**config.mk**
```make
export PLATFORM = ihp-sg13g2
export DESIGN_NAME = carry_select_serial_subtractor
export DESIGN_NICKNAME = d
export VERILOG_FILES = /design/src/rtl/carry_select_serial_subtractor.sv
export SDC_FILE = /design/constraint.sdc
export NUM_CORES = 1
export LEC_CHECK = 0
export BUFFER_PORTS_ARGS = -buffer_cell sg13g2_buf_2
export CORE_MARGIN = 20
export CORE_UTILIZATION = 55
export DETAILED_ROUTE_END_ITERATION = 7
export PLACE_DENSITY_LB_ADDON = 0.1
export SLEW_MARGIN = 20
export SYNTH_ARGS = -nofsm -noshare
export SYNTH_HDL_FRONTEND = slang
export SYNTH_SLANG_ARGS = --single-unit
```
**constraint.sdc**
```tcl
create_clock -name clk -period 3.62 [get_ports clk]
set_clock_uncertainty 0.2 [all_clocks]
set_input_delay 0.724 -clock clk [delete_from_list [all_inputs] [get_ports clk]]
set_output_delay 0.724 -clock clk [all_outputs]
set_load 0.1 [all_outputs]
```
**src/rtl/carry_select_serial_subtractor.sv**
```systemverilog
// ---------------------------------------------------------------------------
// carry_select_serial_subtractor
//
// Multi-cycle subtractor: diff = a - b - bin (modulo 2^WIDTH), processed one
// SLICE-bit slice per clock from LSB to MSB. Each slice computes both
// borrow-in candidates in parallel, and the registered borrow selects one.
// Operands are taken through a valid/ready handshake. The result is then
// offered through a second valid/ready handshake.
//
// Ports
//   clk        in   single clock, all state updates on the rising edge
//   rst        in   asynchronous active-high reset
//   in_valid   in   a, b and bin are valid
//   in_ready   out  operands can be accepted (high only in IDLE)
//   a          in   [WIDTH] minuend
//   b          in   [WIDTH] subtrahend
//   bin        in   borrow-in, for chaining
//   out_valid  out  diff, bout and ovf are valid (high only in DONE)
//   out_ready  in   the consumer accepts the result
//   diff       out  [WIDTH] a - b - bin, modulo 2^WIDTH
//   bout       out  borrow-out, set iff unsigned a < b + bin
//   ovf        out  two's-complement overflow of the subtraction
// ---------------------------------------------------------------------------
module carry_select_serial_subtractor #(
  parameter int WIDTH = 32,
  parameter int SLICE = 8
) (
  input  logic             clk,
  input  logic             rst,
  input  logic             in_valid,
  output logic             in_ready,
  input  logic [WIDTH-1:0] a,
  input  logic [WIDTH-1:0] b,
  input  logic             bin,
  output logic             out_valid,
  input  logic             out_ready,
  output logic [WIDTH-1:0] diff,
  output logic             bout,
  output logic             ovf
);

  localparam int NSLICE = WIDTH / SLICE;
  localparam int IDXW   = (NSLICE > 1) ? $clog2(NSLICE) : 1;
  localparam logic [IDXW-1:0] LAST_IDX = IDXW'(NSLICE - 1);

  typedef enum logic [1:0] {
    S_IDLE = 2'd0,
    S_RUN  = 2'd1,
    S_DONE = 2'd2
  } state_t;

  // One slice of a + ~b + cin. The carry-out is the inverted borrow-out.
  function automatic logic [SLICE:0] slice_sub(
    input logic [SLICE-1:0] a_s,
    input logic [SLICE-1:0] b_s,
    input logic             cin
  );
    slice_sub = {1'b0, a_s} + {1'b0, ~b_s} + {{SLICE{1'b0}}, cin};
  endfunction

  state_t           r_state;
  state_t           w_next_state;
  logic [WIDTH-1:0] r_a;
  logic [WIDTH-1:0] r_b;
  logic [IDXW-1:0]  r_idx;
  logic             r_borrow;
  logic [WIDTH-1:0] r_diff;
  logic             r_bout;
  logic             r_ovf;
  logic             r_in_ready;
  logic             r_out_valid;

  logic [SLICE-1:0] w_a_s;
  logic [SLICE-1:0] w_b_s;
  logic [SLICE:0]   w_s0;
  logic [SLICE:0]   w_s1;
  logic [SLICE:0]   w_sel;
  logic             w_new_borrow;
  logic             w_last;

  // Slice extraction and the two carry-select candidates.
  always_comb begin
    w_a_s        = r_a[r_idx*SLICE +: SLICE];
    w_b_s        = r_b[r_idx*SLICE +: SLICE];
    // s0 assumes no borrow pending (add the +1 of the two's complement).
    // s1 assumes a borrow pending, which cancels that +1.
    w_s0         = slice_sub(w_a_s, w_b_s, 1'b1);
    w_s1         = slice_sub(w_a_s, w_b_s, 1'b0);
    if (r_borrow) begin
      w_sel = w_s1;
    end else begin
      w_sel = w_s0;
    end
    w_new_borrow = ~w_sel[SLICE];
    w_last       = (r_idx == LAST_IDX);
  end

  // Next-state logic for the IDLE/RUN/DONE control FSM.
  always_comb begin
    w_next_state = r_state;
    case (r_state)
      S_IDLE: begin
        if (in_valid) begin
          w_next_state = S_RUN;
        end else begin
          w_next_state = S_IDLE;
        end
      end
      S_RUN: begin
        if (w_last) begin
          w_next_state = S_DONE;
        end else begin
          w_next_state = S_RUN;
        end
      end
      S_DONE: begin
        if (out_ready) begin
          w_next_state = S_IDLE;
        end else begin
          w_next_state = S_DONE;
        end
      end
      default: begin
        w_next_state = S_IDLE;
      end
    endcase
  end

  // State register with the registered handshake flags derived from the next state.
  always_ff @(posedge clk or posedge rst) begin
    if (rst) begin
      r_state     <= S_IDLE;
      r_in_ready  <= 1'b1;
      r_out_valid <= 1'b0;
    end else begin
      r_state     <= w_next_state;
      r_in_ready  <= (w_next_state == S_IDLE);
      r_out_valid <= (w_next_state == S_DONE);
    end
  end

  // Operand capture, per-slice datapath and result registers.
  always_ff @(posedge clk or posedge rst) begin
    if (rst) begin
      r_a      <= {WIDTH{1'b0}};
      r_b      <= {WIDTH{1'b0}};
      r_idx    <= {IDXW{1'b0}};
      r_borrow <= 1'b0;
      r_diff   <= {WIDTH{1'b0}};
      r_bout   <= 1'b0;
      r_ovf    <= 1'b0;
    end else begin
      case (r_state)
        S_IDLE: begin
          if (in_valid) begin
            r_a      <= a;
            r_b      <= b;
            r_borrow <= bin;
            r_idx    <= {IDXW{1'b0}};
          end else begin
            r_idx    <= r_idx;
          end
        end
        S_RUN: begin
          r_diff[r_idx*SLICE +: SLICE] <= w_sel[SLICE-1:0];
          r_borrow                     <= w_new_borrow;
          r_idx                        <= r_idx + IDXW'(1);
          if (w_last) begin
            r_bout <= w_new_borrow;
            // The top bit of the last slice is the final diff MSB.
            r_ovf  <= (r_a[WIDTH-1] != r_b[WIDTH-1]) &&
                      (w_sel[SLICE-1] != r_a[WIDTH-1]);
          end else begin
            r_bout <= r_bout;
          end
        end
        S_DONE: begin
          r_idx <= r_idx;
        end
        default: begin
          r_idx <= {IDXW{1'b0}};
        end
      endcase
    end
  end

  assign in_ready  = r_in_ready;
  assign out_valid = r_out_valid;
  assign diff      = r_diff;
  assign bout      = r_bout;
  assign ovf       = r_ovf;

endmodule

```
# ---- Word-level counts from Yosys, hierarchy flattened
# Index checks and enable logic that the tools add are counted.
dict set report op_classes {
  div 0
  mux 10
  n_lt_le_gt_ge 0
  bitwise 3
  shifts 4
  n_addsub 4
  mul 0
  n_eq_ne 7
  reduce_logical 8
}
# op count
set op_table {}
lappend op_table {{variable part select 32 x 6 -> 8 bit} 2}
lappend op_table {{negator 5 -> 34 bit} 1}
lappend op_table {{variable shift 8 x 34 -> 32 bit (first input constant)} 1}
lappend op_table {{variable part select 8 x 34 -> 32 bit} 1}
lappend op_table {{bitwise mux 32 bit} 1}
lappend op_table {{case mux 2 bit (3 select lines)} 2}
lappend op_table {{adder 8 x 8 -> 9 bit} 1}
lappend op_table {{adder 9 x 1 -> 9 bit (second input constant)} 1}
lappend op_table {{two-way mux 9 bit} 1}
lappend op_table {{inverter 8 bit} 1}
lappend op_table {{AND reduction 2 bit} 4}
lappend op_table {{== test 2 bit (second input constant)} 3}
lappend op_table {{two-way mux 2 bit} 3}
lappend op_table {{logical NOT 2 bit} 2}
lappend op_table {{adder 2 x 1 -> 2 bit (second input constant)} 1}
lappend op_table {{== test 2 x 1 -> 1 bit (second input constant)} 1}
lappend op_table {{two-way mux 1 bit} 2}
lappend op_table {{!= test 1 bit} 2}
lappend op_table {{!= test 2 bit (second input constant)} 1}
lappend op_table {{inverter 1 bit} 2}
lappend op_table {{case mux 1 bit (2 select lines)} 1}
lappend op_table {{nonzero test 2 bit} 1}
lappend op_table {{logical AND 1 bit} 1}
dict set report totals {
  in_bits 69
  memories 0
  latchBits 0
  romBits 0
  register_bits 105
  ram_bits 0
}

# ---- Depth between registers and ports, before layout
# Gate-level depths: netlist of run 1.
dict set report logic_depth {
  word_depth 7
  mapped_depth 12
}

# ---- Least setup slack after synthesis of run 1
# No wires, ideal clock.
dict set report synth_path {
  path_type {register to register}
  startpoint {register r_idx[0]}
  endpoint {register r_diff[15] (netlist: diff[15])}
  n_path_buf 1
  stages_incl_launch_ff 11
  t_arrival_ns 1.688
  period_less_slack_ns 2.018
  slack_ns 1.602
  cell_sequence {dfrbpq_1 > buf_16 > mux4_1 > nand2b_1 > a221oi_1 > o21ai_1 > mux2_1 > nand3_1 > or2_2 > xnor2_1 > o21ai_1}
}
dict set report synth_between {
  elab_chain_cells 7
  elab_cells_between_ends 10
  classes_between {add/sub (3); shift (4); mux (2); bitwise (1)}
}
# element line_no
set synth_lines {}
lappend synth_lines {{from (decl)} 65} ;# logic [IDXW-1:0] r_idx;
lappend synth_lines {{from (signal assigned)} 147} ;# r_idx <= {IDXW{1'b0}};
lappend synth_lines {{from (signal assigned)} 159} ;# r_idx <= {IDXW{1'b0}};
lappend synth_lines {{from (signal assigned)} 161} ;# r_idx <= r_idx;
lappend synth_lines {{variable part select 32 x 6 -> 8 bit} 84} ;# w_b_s = r_b[r_idx*SLICE +: SLICE];
lappend synth_lines {{inverter 8 bit} 58} ;# slice_sub = {1'b0, a_s} + {1'b0, ~b_s} + {{SLICE{1'b0}}, cin};
lappend synth_lines {{adder 8 x 8 -> 9 bit} 58}
lappend synth_lines {{adder 9 x 1 -> 9 bit} 58}
lappend synth_lines {{two-way mux 9 bit} 89} ;# if (r_borrow) begin
lappend synth_lines {{variable part select 8 x 34 -> 32 bit} 165} ;# r_diff[r_idx*SLICE +: SLICE] <= w_sel[SLICE-1:0];
lappend synth_lines {{bitwise mux 32 bit *} 165}
lappend synth_lines {{to (signal assigned)} 149} ;# r_diff <= {WIDTH{1'b0}};
lappend synth_lines {{to (signal, indexed assignment)} 165}
lappend synth_lines {{to (decl)} 67} ;# logic [WIDTH-1:0] r_diff;
# Mark *: on every way between the ends. The rest lies on a longest branch, timed or not.
# A chain may end at the register's enable or synchronous reset.

# ---- Worst setup path after layout of run 1
# Same ends and word-level chain as after synthesis.

==> run metrics, run 1 <==
setup-violating endpoint count in the final report 0; clk buf depth 2; number of optimization iterations in the first detailed-route pass 4; layout cell share with drive strength beyond 1 approximately a quarter; wire length on Metal2 8050 um; slew margin rel. between 80% and 90%; mean instance size in the synthesized netlist ~24 sq um; Final ANT Viol Nets 0; global-route wire length before repair around 23000 um; tap cells 0; Critical Setup Path Class register to register; type of the worst min-delay path register to register; die footprint approximately 28000 sq um; crit end category register; area growth from synthesis to layout 16.2%; Via Count 3098; number of clock buffers inserted by TritonCTS 17; utilization after layout 67.1%; violated checks fanout limit; total number of yosys warnings 1; count of mapped cells out of synthesis roughly 370; grt ovf 0; setup bufs post-CTS 0; largest net degree at the start of global routing 17; Seq/Total Area, Yosys 58.0%; setup repair after global routing missed its margin no; CP startpoint r_idx[0]$_DFFE_PP0P_; crit path DAT between 2000 and 3000 ps; distinct cell type count after synthesis 26; DR vias/cell roughly 6.0; final WL around 15000 um; filler cell count in the final layout about 690; Metal3 wire length around 6900 um; average detailed-routed wire length per instance 29.1 um; Tmin final 2620 ps; Placement Cell Area 9770 sq um; pins over their fanout limit 1; required time of the critical path roughly 3600 ps; final slew viol count 0; fin area around 10000 sq um; Antenna Diode Count 0; clk root buf sg13g2_buf_4; area of the core around 15000 sq um; CP max FO 8; top-level I/O count about 110; x dimension of the die between 150 and 200 um; Final Cycle Share a little over 70%; library cell with the largest summed area after synthesis sg13g2_dfrbpq_1; leading cell types in the layout, fill and taps excluded sg13g2_dfrbpq_1 (104), sg13g2_buf_2 (104), sg13g2_mux2_1 (81); portion of synthesized cell area occupied by the leading cell type 58.0%; number of global-route vias before repair 3365; kind of start point of the critical path register; H-tree levels 4; final number of hold-violating endpoints 0; starting DRC count in detailed routing 121; Final Wtd Congestion between 0.5 and 0.6; vertical extent of the die about 170 um; number of hold buffers added after cts 0; All-Layer GR Usage under 10%; TritonCTS sink count between 100 and 150; cell row count 32; launch instance of the worst min-delay path diff[12]$_DFFE_PP0P_; highest attainable clock frequency 382 MHz; post-layout net count about 580; Post-Synthesis Net Count 440; count of buffers from port buffering 104; Fin Setup TNS 0 ps; antenna violations before repair 0; flop and latch count out of synthesis around 100; MaxCap Viol Count 0; origin of the critical flop-to-flop path r_idx[0]$_DFFE_PP0P_; CTS clk-pin slew, worst paths 40 ps; HPWL after detailed placement 12100 um; number of DRC violations after detailed routing 0; leading cell types by total area after synthesis sg13g2_dfrbpq_1 (58%), sg13g2_mux2_1 (17%), sg13g2_mux4_1 (6.9%); Metal4 WL between 100 and 150 um; netlist area before placement ~8800 sq um; quantity of gates resized following cts 0; TritonCTS clock tree built; effective utilization at floorplan 57.7%; clock latency of the later-clocked register in the worst-skew pair 330 ps; outcome finished with violations; worst slew pin tran 495 ps
==> per-stage QoR <==
stage	setup WS (ps)	instances	hold slack [ps]
final	1000	518	94.6
after global routing	860	518	118
after CTS	1000	518	96.8
after detailed placement	1010	493	84.4
after global placement	1100	493	70.4
after floorplan	700	371	98.6
==> sequential cells by signal, indices dropped and copies added (netlist names) <==
name,cells
bout,1
diff,32
in_ready,1
out_valid,1
ovf,1
r_a,32
r_b,32
r_borrow,1
r_idx,2
r_state,1
==> area by class of cell <==
type / instances / area (sq um) / area share (%)
repair buffers: 142 / 1220 / 12.0
clock buffers: 17 / 392 / 3.84
flip-flops and latches: 104 / 5090 / 49.9
clock inverters: 8 / 43.5 / 0.427
multi-input cells: 237 / 3400 / 33.3
inverters: 10 / 54.4 / 0.534
==> synth_stat cells <==
library cell	instances
sg13g2_or2_1	2
sg13g2_xnor2_1	14
sg13g2_nand2_1	17
sg13g2_buf_16	1
sg13g2_nor2b_1	15
sg13g2_a21o_1	1
sg13g2_nand2b_1	7
sg13g2_dfrbpq_1	104
sg13g2_buf_8	3
sg13g2_mux2_1	81
sg13g2_or2_2	1
sg13g2_nand3_1	5
sg13g2_o21ai_1	14
sg13g2_a21oi_1	19
sg13g2_or4_1	1
sg13g2_inv_1	10
sg13g2_xor2_1	2
sg13g2_mux4_1	16
sg13g2_and2_1	4
sg13g2_nor2_1	25
sg13g2_nor3_1	5
sg13g2_nand4_1	2
sg13g2_nor2b_2	1
sg13g2_a221oi_1	3
sg13g2_a22oi_1	2
sg13g2_buf_1	16
==> final timing paths <==
| check | end | slack [ps] | cells after the start |
|---|---|---|---|
| setup / recovery | diff[15]$_DFFE_PP0P_ | 1000 | 9 |
| hold / removal | diff[12]$_DFFE_PP0P_ | 90 | 2 |
| setup reg to reg | diff[15]$_DFFE_PP0P_ | 1000 | 9 |
| hold reg to reg | diff[12]$_DFFE_PP0P_ | 90 | 2 |
| max in group asynchronous | r_b[9]$_DFFE_PP0P_ | 1930 | 5 |
| min in group asynchronous | r_a[26]$_DFFE_PP0P_ | 530 | 2 |
==> worst max-delay path, cell delays in order (launching register included) <==
cell,delay (ps)
sg13g2_dfrbpq_1,400
sg13g2_buf_1,340
sg13g2_mux4_1,360
sg13g2_a221oi_1,230
sg13g2_o21ai_1,180
sg13g2_mux2_1,170
sg13g2_nand3_1,150
sg13g2_or2_2,200
sg13g2_xnor2_1,160
sg13g2_o21ai_1,110
==> cells by family after synthesis <==
| kind of cell | synth area share [%] |
|---|---|
| AOI/OAI and AO/OA | 4.30 |
| buffers and inverters | 3.27 |
| DFF | 58.0 |
| xor gates and xnor gates | 2.65 |
| and+or+nand+nor | 8.08 |
| muxes | 23.7 |
==> metal layers <==
layer,share of wire [%],GRT usage [%]
Metal5,0.11,0
Metal4,0.97,0
Metal3,46,12.1
Metal2,53,18.4
Power of run 1 is not shown: default switching activity piles up to over one toggle a cycle in this logic, so the estimate is an artifact.
==> run 2: changes to the inputs <==
--- a/config.mk
+++ b/config.mk
@@ -5,6 +5,7 @@
 export SDC_FILE = /design/constraint.sdc
 export NUM_CORES = 1
 export LEC_CHECK = 0
+export ABC_AREA = 1
 export BUFFER_PORTS_ARGS = -buffer_cell sg13g2_buf_2
 export CORE_MARGIN = 20
 export CORE_UTILIZATION = 55
==> constraint.sdc (replaced) <==
create_clock -name clk -period 2.5 [get_ports clk]
set_clock_uncertainty 0.2 [all_clocks]
set_input_delay 0.5 -clock clk [delete_from_list [all_inputs] [get_ports clk]]
set_output_delay 0.5 -clock clk [all_outputs]
set_load 0.1 [all_outputs]
==> run 2 against run 1 <==
Non-clock buffer count is 6 higher. Cell count is 20% higher. Sequential cell count stayed put. The run still ends with fanout limit unresolved. Cell area is 0.69% higher. Worst hold slack hardly changed. Critical path type unchanged. Synthesized area is 0.66% higher. Register-to-register slack worse by 790 ps. Via count is 16% higher. Clock-buffer cell count stayed put. Worst setup slack worse by 790 ps. Die area is 0.51% higher.
==> run metrics, run 2 <==
vertical extent of the die 167 um (+0.25%); most repeated library cell on the critical path sg13g2_nand2_2; leading cell types in the layout, fill and taps excluded sg13g2_buf_2 (108), sg13g2_dfrbpq_1 (104), sg13g2_nor2_1 (72); TritonCTS clock tree built; number of clock buffers inserted by TritonCTS 17 (unchanged); layout cell share with drive strength beyond 1 25.5% (+1.7 points); cell row count 32 (unchanged); required time of the critical path 2520 ps (-1110 ps); number of global-route vias before repair 3923 (+17%); crit path DAT 2310 ps (-310 ps); origin of the critical flop-to-flop path r_idx[0]$_DFFE_PP0P_; most common cell in the netlist sg13g2_dfrbpq_1; highest attainable clock frequency 437 MHz (+14%); worst slew pin tran 261 ps (-234 ps); outcome finished with violations; Antenna Diode Count 0 (unchanged); total number of yosys warnings 1 (unchanged); grt ovf 0 (unchanged); Seq/Total Area, Yosys 57.7% (-0.38 points); count of buffers from port buffering 104 (unchanged); endpoint of the worst-slack reg-to-reg timing path ovf$_DFFE_PP0P_; netlist area before placement 8840 sq um (+0.66%); Final Wtd Congestion 0.564 (+4.8%); kind of start point of the critical path register; CP max FO 8 (unchanged); number of cells on the worst hold path 2 (unchanged); slowest cell on the critical path sg13g2_dfrbpq_1; largest net degree at the start of global routing 17 (unchanged); H-tree levels 4 (unchanged); number of optimization iterations in the first detailed-route pass 4 (unchanged); Post-Synthesis Net Count 541 (+23%); crit end category register; mean instance size in the synthesized netlist 18.7 sq um (-21%); tap cells 0 (unchanged); final slew viol count 0 (unchanged); portion of synthesized cell area occupied by the leading cell type 57.7% (-0.38 points); final WL 16500 um (+9.0%); flop and latch count out of synthesis 104 (unchanged); leading cell types by total area after synthesis sg13g2_dfrbpq_1 (58%), sg13g2_mux2_1 (9.4%), sg13g2_nor2_1 (5.9%); setup-violating endpoint count in the final report 0 (unchanged); clock latency of the later-clocked register in the worst-skew pair 340 ps (about the same); DR vias/cell 5.77 (-3.6%); area growth from synthesis to layout 16.2% (about the same); top-level I/O count 105 (unchanged); area of the core 15300 sq um (+0.38%); TritonCTS sink count 104 (unchanged); launch instance of the worst min-delay path r_b[23]$_DFFE_PP0P_; Most used DFF post-synth sg13g2_dfrbpq_1; die footprint 27800 sq um (+0.51%); number of DRC violations after detailed routing 0 (unchanged); library cell with the largest summed area after synthesis sg13g2_dfrbpq_1; cells traversed along the worst timing path buf_2 > inv_4 > nand2_2 > nor2_1 > nor2_1 > nand2_2 > nor2_2 > nand2_1 > nand2_2 > nand2_2 > nand2_2 > xor2_1 > nor2b_2 > nand2_2 > nor2_2 > nand3b_1 > nand2_1 > and2_2 > nand2_2 > a21oi_2; HPWL after detailed placement 13000 um (+7.3%); endpoint with the worst hold slack r_b[23]$_DFFE_PP0P_; final number of hold-violating endpoints 0 (unchanged); Critical Setup Path Class register to register; x dimension of the die 167 um (+0.25%); Final ANT Viol Nets 0 (unchanged); number of cells on the worst reg-to-reg path 20 (+11); effective utilization at floorplan 57.9% (+0.16 points); CTS clk-pin slew, worst paths 40 ps (about the same); Tmin final 2290 ps (-326 ps); Fin Setup TNS 0 ps (unchanged); slew margin rel. 89.6% (+9.3 points); setup repair after global routing missed its margin no; slowest cell delay on critical path 280 ps (-120 ps); All-Layer GR Usage 8.18% (+0.72 points); Final Cycle Share 91.6% (+19 points); clk buf depth 2 (unchanged); setup bufs post-CTS 0 (unchanged); average detailed-routed wire length per instance 26.4 um (-9.5%); MaxCap Viol Count 0 (unchanged); violated checks fanout limit; antenna violations before repair 0 (unchanged); starting DRC count in detailed routing 132 (+9.1%); Synth top cells by count sg13g2_dfrbpq_1 (104), sg13g2_nor2_1 (72), sg13g2_a21oi_1 (55); global-route wire length before repair 26000 um (+12%); distinct cell type count after synthesis 31 (+19%); type of the worst min-delay path register to register; Via Count 3599 (+16%); pins over their fanout limit 1 (unchanged); count of mapped cells out of synthesis 472 (+27%); clk root buf sg13g2_buf_4; post-layout net count 687 (+18%); setup slack, reg-to-reg 210 ps (-790 ps); most frequent standard cell in the layout excluding fill and tap cells sg13g2_buf_2
-- run 2: changes by cell type after synthesis, moves of 16 or more --
cell            before  now
sg13g2_a21oi_1      19   55
sg13g2_inv_1        10   28
sg13g2_mux2_1       81   46
sg13g2_mux4_1       16    0
sg13g2_nand2_1      17   42
sg13g2_nand2_2       0   18
sg13g2_nor2_1       25   72
-- run 2: per-layer routing --
| metal | vias up | wire [um] | part of all wire [%] | track usage, % |
|---|---|---|---|---|
| Metal5 | - | 0 | 0 | 0 |
| Metal4 | 0 | 348 | 2.1 | 0.387 |
| Metal3 | 46 | 7620 | 46 | 13.4 |
| Metal2 | 1604 | 8480 | 52 | 19.7 |
| Metal1 | 1949 | - | - | - |
-- run 2: worst max-delay path, delay by kind of cell (launching register included) --
kind                      cells  cell delay [ps]
DFF                           1              280
buffers and inverters         2              250
AOI/OAI and AO/OA             1               60
and+or+nand+nor              16             1260
xor gates and xnor gates      1              140
-- run 2: layout make-up --
| cell class | count | area, sq um |
|---|---|---|
| clock buffer | 17 | 392 |
| clock inverter | 8 | 43.5 |
| fill | 759 | 5000 |
| inverter | 32 | 194 |
| multi-input combinational | 315 | 3270 |
| sequential | 104 | 5090 |
| timing repair buffer | 148 | 1280 |
-- run 2: kinds of logic after synthesis --
family	count (synthesis)	synth area share, %
and+or+nand+nor	166	15.4
DFF	104	57.7
AOI/OAI and AO/OA	86	9.42
buffers and inverters	53	5.34
muxes	46	9.44
xor gates and xnor gates	17	2.79
-- run 2: how the worst max path moves through the flow --
stage                               from         endpoint  slack, ps  cells after the start
global placement    r_idx[1]$_DFFE_PP0P_  ovf$_DFFE_PP0P_        290                     16
detailed placement  r_idx[1]$_DFFE_PP0P_  ovf$_DFFE_PP0P_        230                     16
floorplan           r_idx[1]$_DFFE_PP0P_  ovf$_DFFE_PP0P_        550                     17
finish              r_idx[0]$_DFFE_PP0P_  ovf$_DFFE_PP0P_        210                     20
CTS                 r_idx[1]$_DFFE_PP0P_  ovf$_DFFE_PP0P_        210                     16
global route        r_idx[0]$_DFFE_PP0P_  ovf$_DFFE_PP0P_         30                     18
-- run 2: timing repair --
action | CTS | global route
resized for setup | 0 | 1
endpoints found under the hold margin | 0 | 0
hold buffers | 0 | 0
setup endpoints to repair | 0 | 1
-- run 2: per-stage QoR --
step	cells	instance area (sq um)	hold WS (ps)	util [%]	setup slack [ps]
CTS	624	10300	95.8	67.3	211
finish	624	10300	94.2	67.3	209
floorplan	472	8840	65.9	-	548
detailed placement	599	9840	84.9	64.4	229
global route	624	10300	100	67.3	27.8
global placement	599	9840	87.7	64.4	291
Power of run 2 is left out for the same reason.
==> run 3: changes to the inputs <==
--- a/config.mk
+++ b/config.mk
@@ -7,8 +7,10 @@
 export LEC_CHECK = 0
 export ABC_AREA = 1
 export BUFFER_PORTS_ARGS = -buffer_cell sg13g2_buf_2
+export CELL_PAD_IN_SITES_DETAIL_PLACEMENT = 1
+export CELL_PAD_IN_SITES_GLOBAL_PLACEMENT = 2
 export CORE_MARGIN = 20
-export CORE_UTILIZATION = 55
+export CORE_UTILIZATION = 37
 export DETAILED_ROUTE_END_ITERATION = 7
 export PLACE_DENSITY_LB_ADDON = 0.1
 export SLEW_MARGIN = 20
==> run 3 against run 2 <==
The run still ends with fanout limit unresolved. Global-route usage down 1.6 points. Worst hold slack about the same. Worst setup slack better by 26 ps. Critical path depth down 4. Die area up 36%. Register-to-register slack better by 30 ps. Critical endpoint unchanged.
==> run metrics, run 3 (synthesis results as in run 2) <==
required time of the critical path 2480 ps (-40 ps); layer carrying the most global-route usage Metal2; number of DRC violations after detailed routing 0 (unchanged); MaxCap Viol Count 0 (unchanged); Metal2 GRT Util 15.2% (-4.4 points); final number of hold-violating endpoints 0 (unchanged); Final Wtd Congestion 0.558 (-1.0%); Final Cycle Share 90.6% (-1.0 points); setup repair after global routing missed its margin no; slew margin rel. 81.0% (-8.5 points); Antenna Diode Count 0 (unchanged); outcome finished with violations; layout cell share with drive strength beyond 1 25.6% (+0.16 points); clk root buf sg13g2_buf_8; number of optimization iterations in the first detailed-route pass 4 (unchanged); type of the worst min-delay path register to register; DP Cell Count 603 (+0.67%); TritonCTS clock tree built; final slew viol count 0 (unchanged); pins over their fanout limit 1 (unchanged); starting DRC count in detailed routing 112 (-15%); effective utilization at floorplan 37.9% (-20 points); CP max FO 7 (-1); HPWL after detailed placement 14700 um (+13%); area of the core 23300 sq um (+53%); Via Count 3553 (-1.3%); violated checks fanout limit; Critical Setup Path Class register to register; most repeated library cell on the critical path sg13g2_nand2_2; crit path DAT 2250 ps (-60 ps); clk buf depth 2 (unchanged); crit end category register; final WL 18000 um (+9.3%); antenna violations before repair 0 (unchanged); TritonCTS sink count 104 (unchanged); most frequent standard cell in the layout excluding fill and tap cells sg13g2_buf_2; WHS 94.0 ps (-0.181 ps); DR vias/cell 5.66 (-1.9%); Metal3 GRT Util 11.3% (-2.1 points); number of clock buffers inserted by TritonCTS 17 (unchanged); leading cell types in the layout, fill and taps excluded sg13g2_buf_2 (109), sg13g2_dfrbpq_1 (104), sg13g2_nor2_1 (72); average detailed-routed wire length per instance 28.6 um (+8.6%); post-layout net count 691 (+0.58%); largest net degree at the start of global routing 17 (unchanged); x dimension of the die 195 um (+17%); clock latency of the later-clocked register in the worst-skew pair 300 ps (-40 ps); setup bufs post-CTS 0 (unchanged); highest attainable clock frequency 442 MHz (+1.2%); number of global-route vias before repair 4029 (+2.7%); setup-violating endpoint count in the final report 0 (unchanged); grt Metal4 use 0% (-0.39 points); grt ovf 0 (unchanged); count of buffers from port buffering 104 (unchanged); cells traversed along the worst timing path buf_1 > nand2_2 > o21ai_1 > nor2_1 > xnor2_1 > nand2_2 > nand2_2 > xor2_1 > nor2b_2 > nand2_2 > nor2_2 > nand3b_1 > nand2_1 > and2_2 > nand2_2 > a21oi_2; slowest cell delay on critical path 260 ps (-20 ps); slowest cell on the critical path sg13g2_dfrbpq_1; kind of start point of the critical path register; vertical extent of the die 195 um (+17%); worst slew pin tran 476 ps (+214 ps); global-route wire length before repair 27900 um (+6.9%); top-level I/O count 105 (unchanged); Tmin final 2260 ps (-26.1 ps); CTS clk-pin slew, worst paths 30 ps (about the same); Fin Setup TNS 0 ps (unchanged); area growth from synthesis to layout 20.7%; H-tree levels 4 (unchanged); All-Layer GR Usage 6.53% (-1.6 points); tap cells 0 (unchanged); die footprint 37800 sq um (+36%); non-filler instance count after layout 628 (+0.64%); cell row count 40 (+25%); Final ANT Viol Nets 0 (unchanged)
## run 3: cell types whose count changed in the layout (fill, tap and decap cells not counted)
cell / change
sg13g2_buf_1: +2
sg13g2_buf_8: -15
sg13g2_buf_2: +1
sg13g2_buf_16: +16
## run 3: what timing repair did
action / in CTS / in global routing
endpoints found under the hold margin: 0 / 0
hold buffers: 0 / 0
resized for setup: 0 / 1
endpoints found under the setup margin: 0 / 8
## run 3: worst max-delay path, delay by kind of cell (launching register included)
kind            cells  cell delay [ps]
simple gates       11             1000
compound gates      2              210
buf+inv             1              190
xor+xnor            2              270
flops               1              260
## run 3: layout make-up
type	instances	area, sq um
Clock inverter	8	43.5
Fill cell	1550	12600
Sequential cell	104	5090
Multi-Input combinational cell	315	3270
Inverter	32	194
Timing Repair Buffer	152	1320
Clock buffer	17	749
## run 3: final timing paths
| kind | start | end | slack [ps] | cells after the start |
|---|---|---|---|---|
| setup / recovery | r_idx[0]$_DFFE_PP0P_ | ovf$_DFFE_PP0P_ | 240 | 16 |
| hold / removal | r_a[27]$_DFFE_PP0P_ | r_a[27]$_DFFE_PP0P_ | 90 | 2 |
| setup reg to reg | r_idx[0]$_DFFE_PP0P_ | ovf$_DFFE_PP0P_ | 240 | 16 |
| hold reg to reg | r_a[27]$_DFFE_PP0P_ | r_a[27]$_DFFE_PP0P_ | 90 | 2 |
| max in group asynchronous | rst | r_b[22]$_DFFE_PP0P_ | 1250 | 5 |
| min in group asynchronous | rst | diff[7]$_DFFE_PP0P_ | 260 | 2 |
## run 3: metrics by stage
stage / util, % / cell area (sq um) / worst slack (ps)
5_1_grt: 45.8 / 10700 / 17.9
3_5_place_dp: 42.4 / 9870 / 192
3_3_place_gp: 42.4 / 9870 / 286
2_1_floorplan: - / 8840 / 548
4_1_cts: 45.8 / 10700 / 196
6_report: 45.8 / 10700 / 235
## run 3: metal layers
metal | share of wire [%] | wire length [um]
Metal5 | 0 | 0
Metal4 | 0.35 | 63
Metal3 | 49 | 8730
Metal2 | 51 | 9190
Power of run 3 is left out for the same reason.
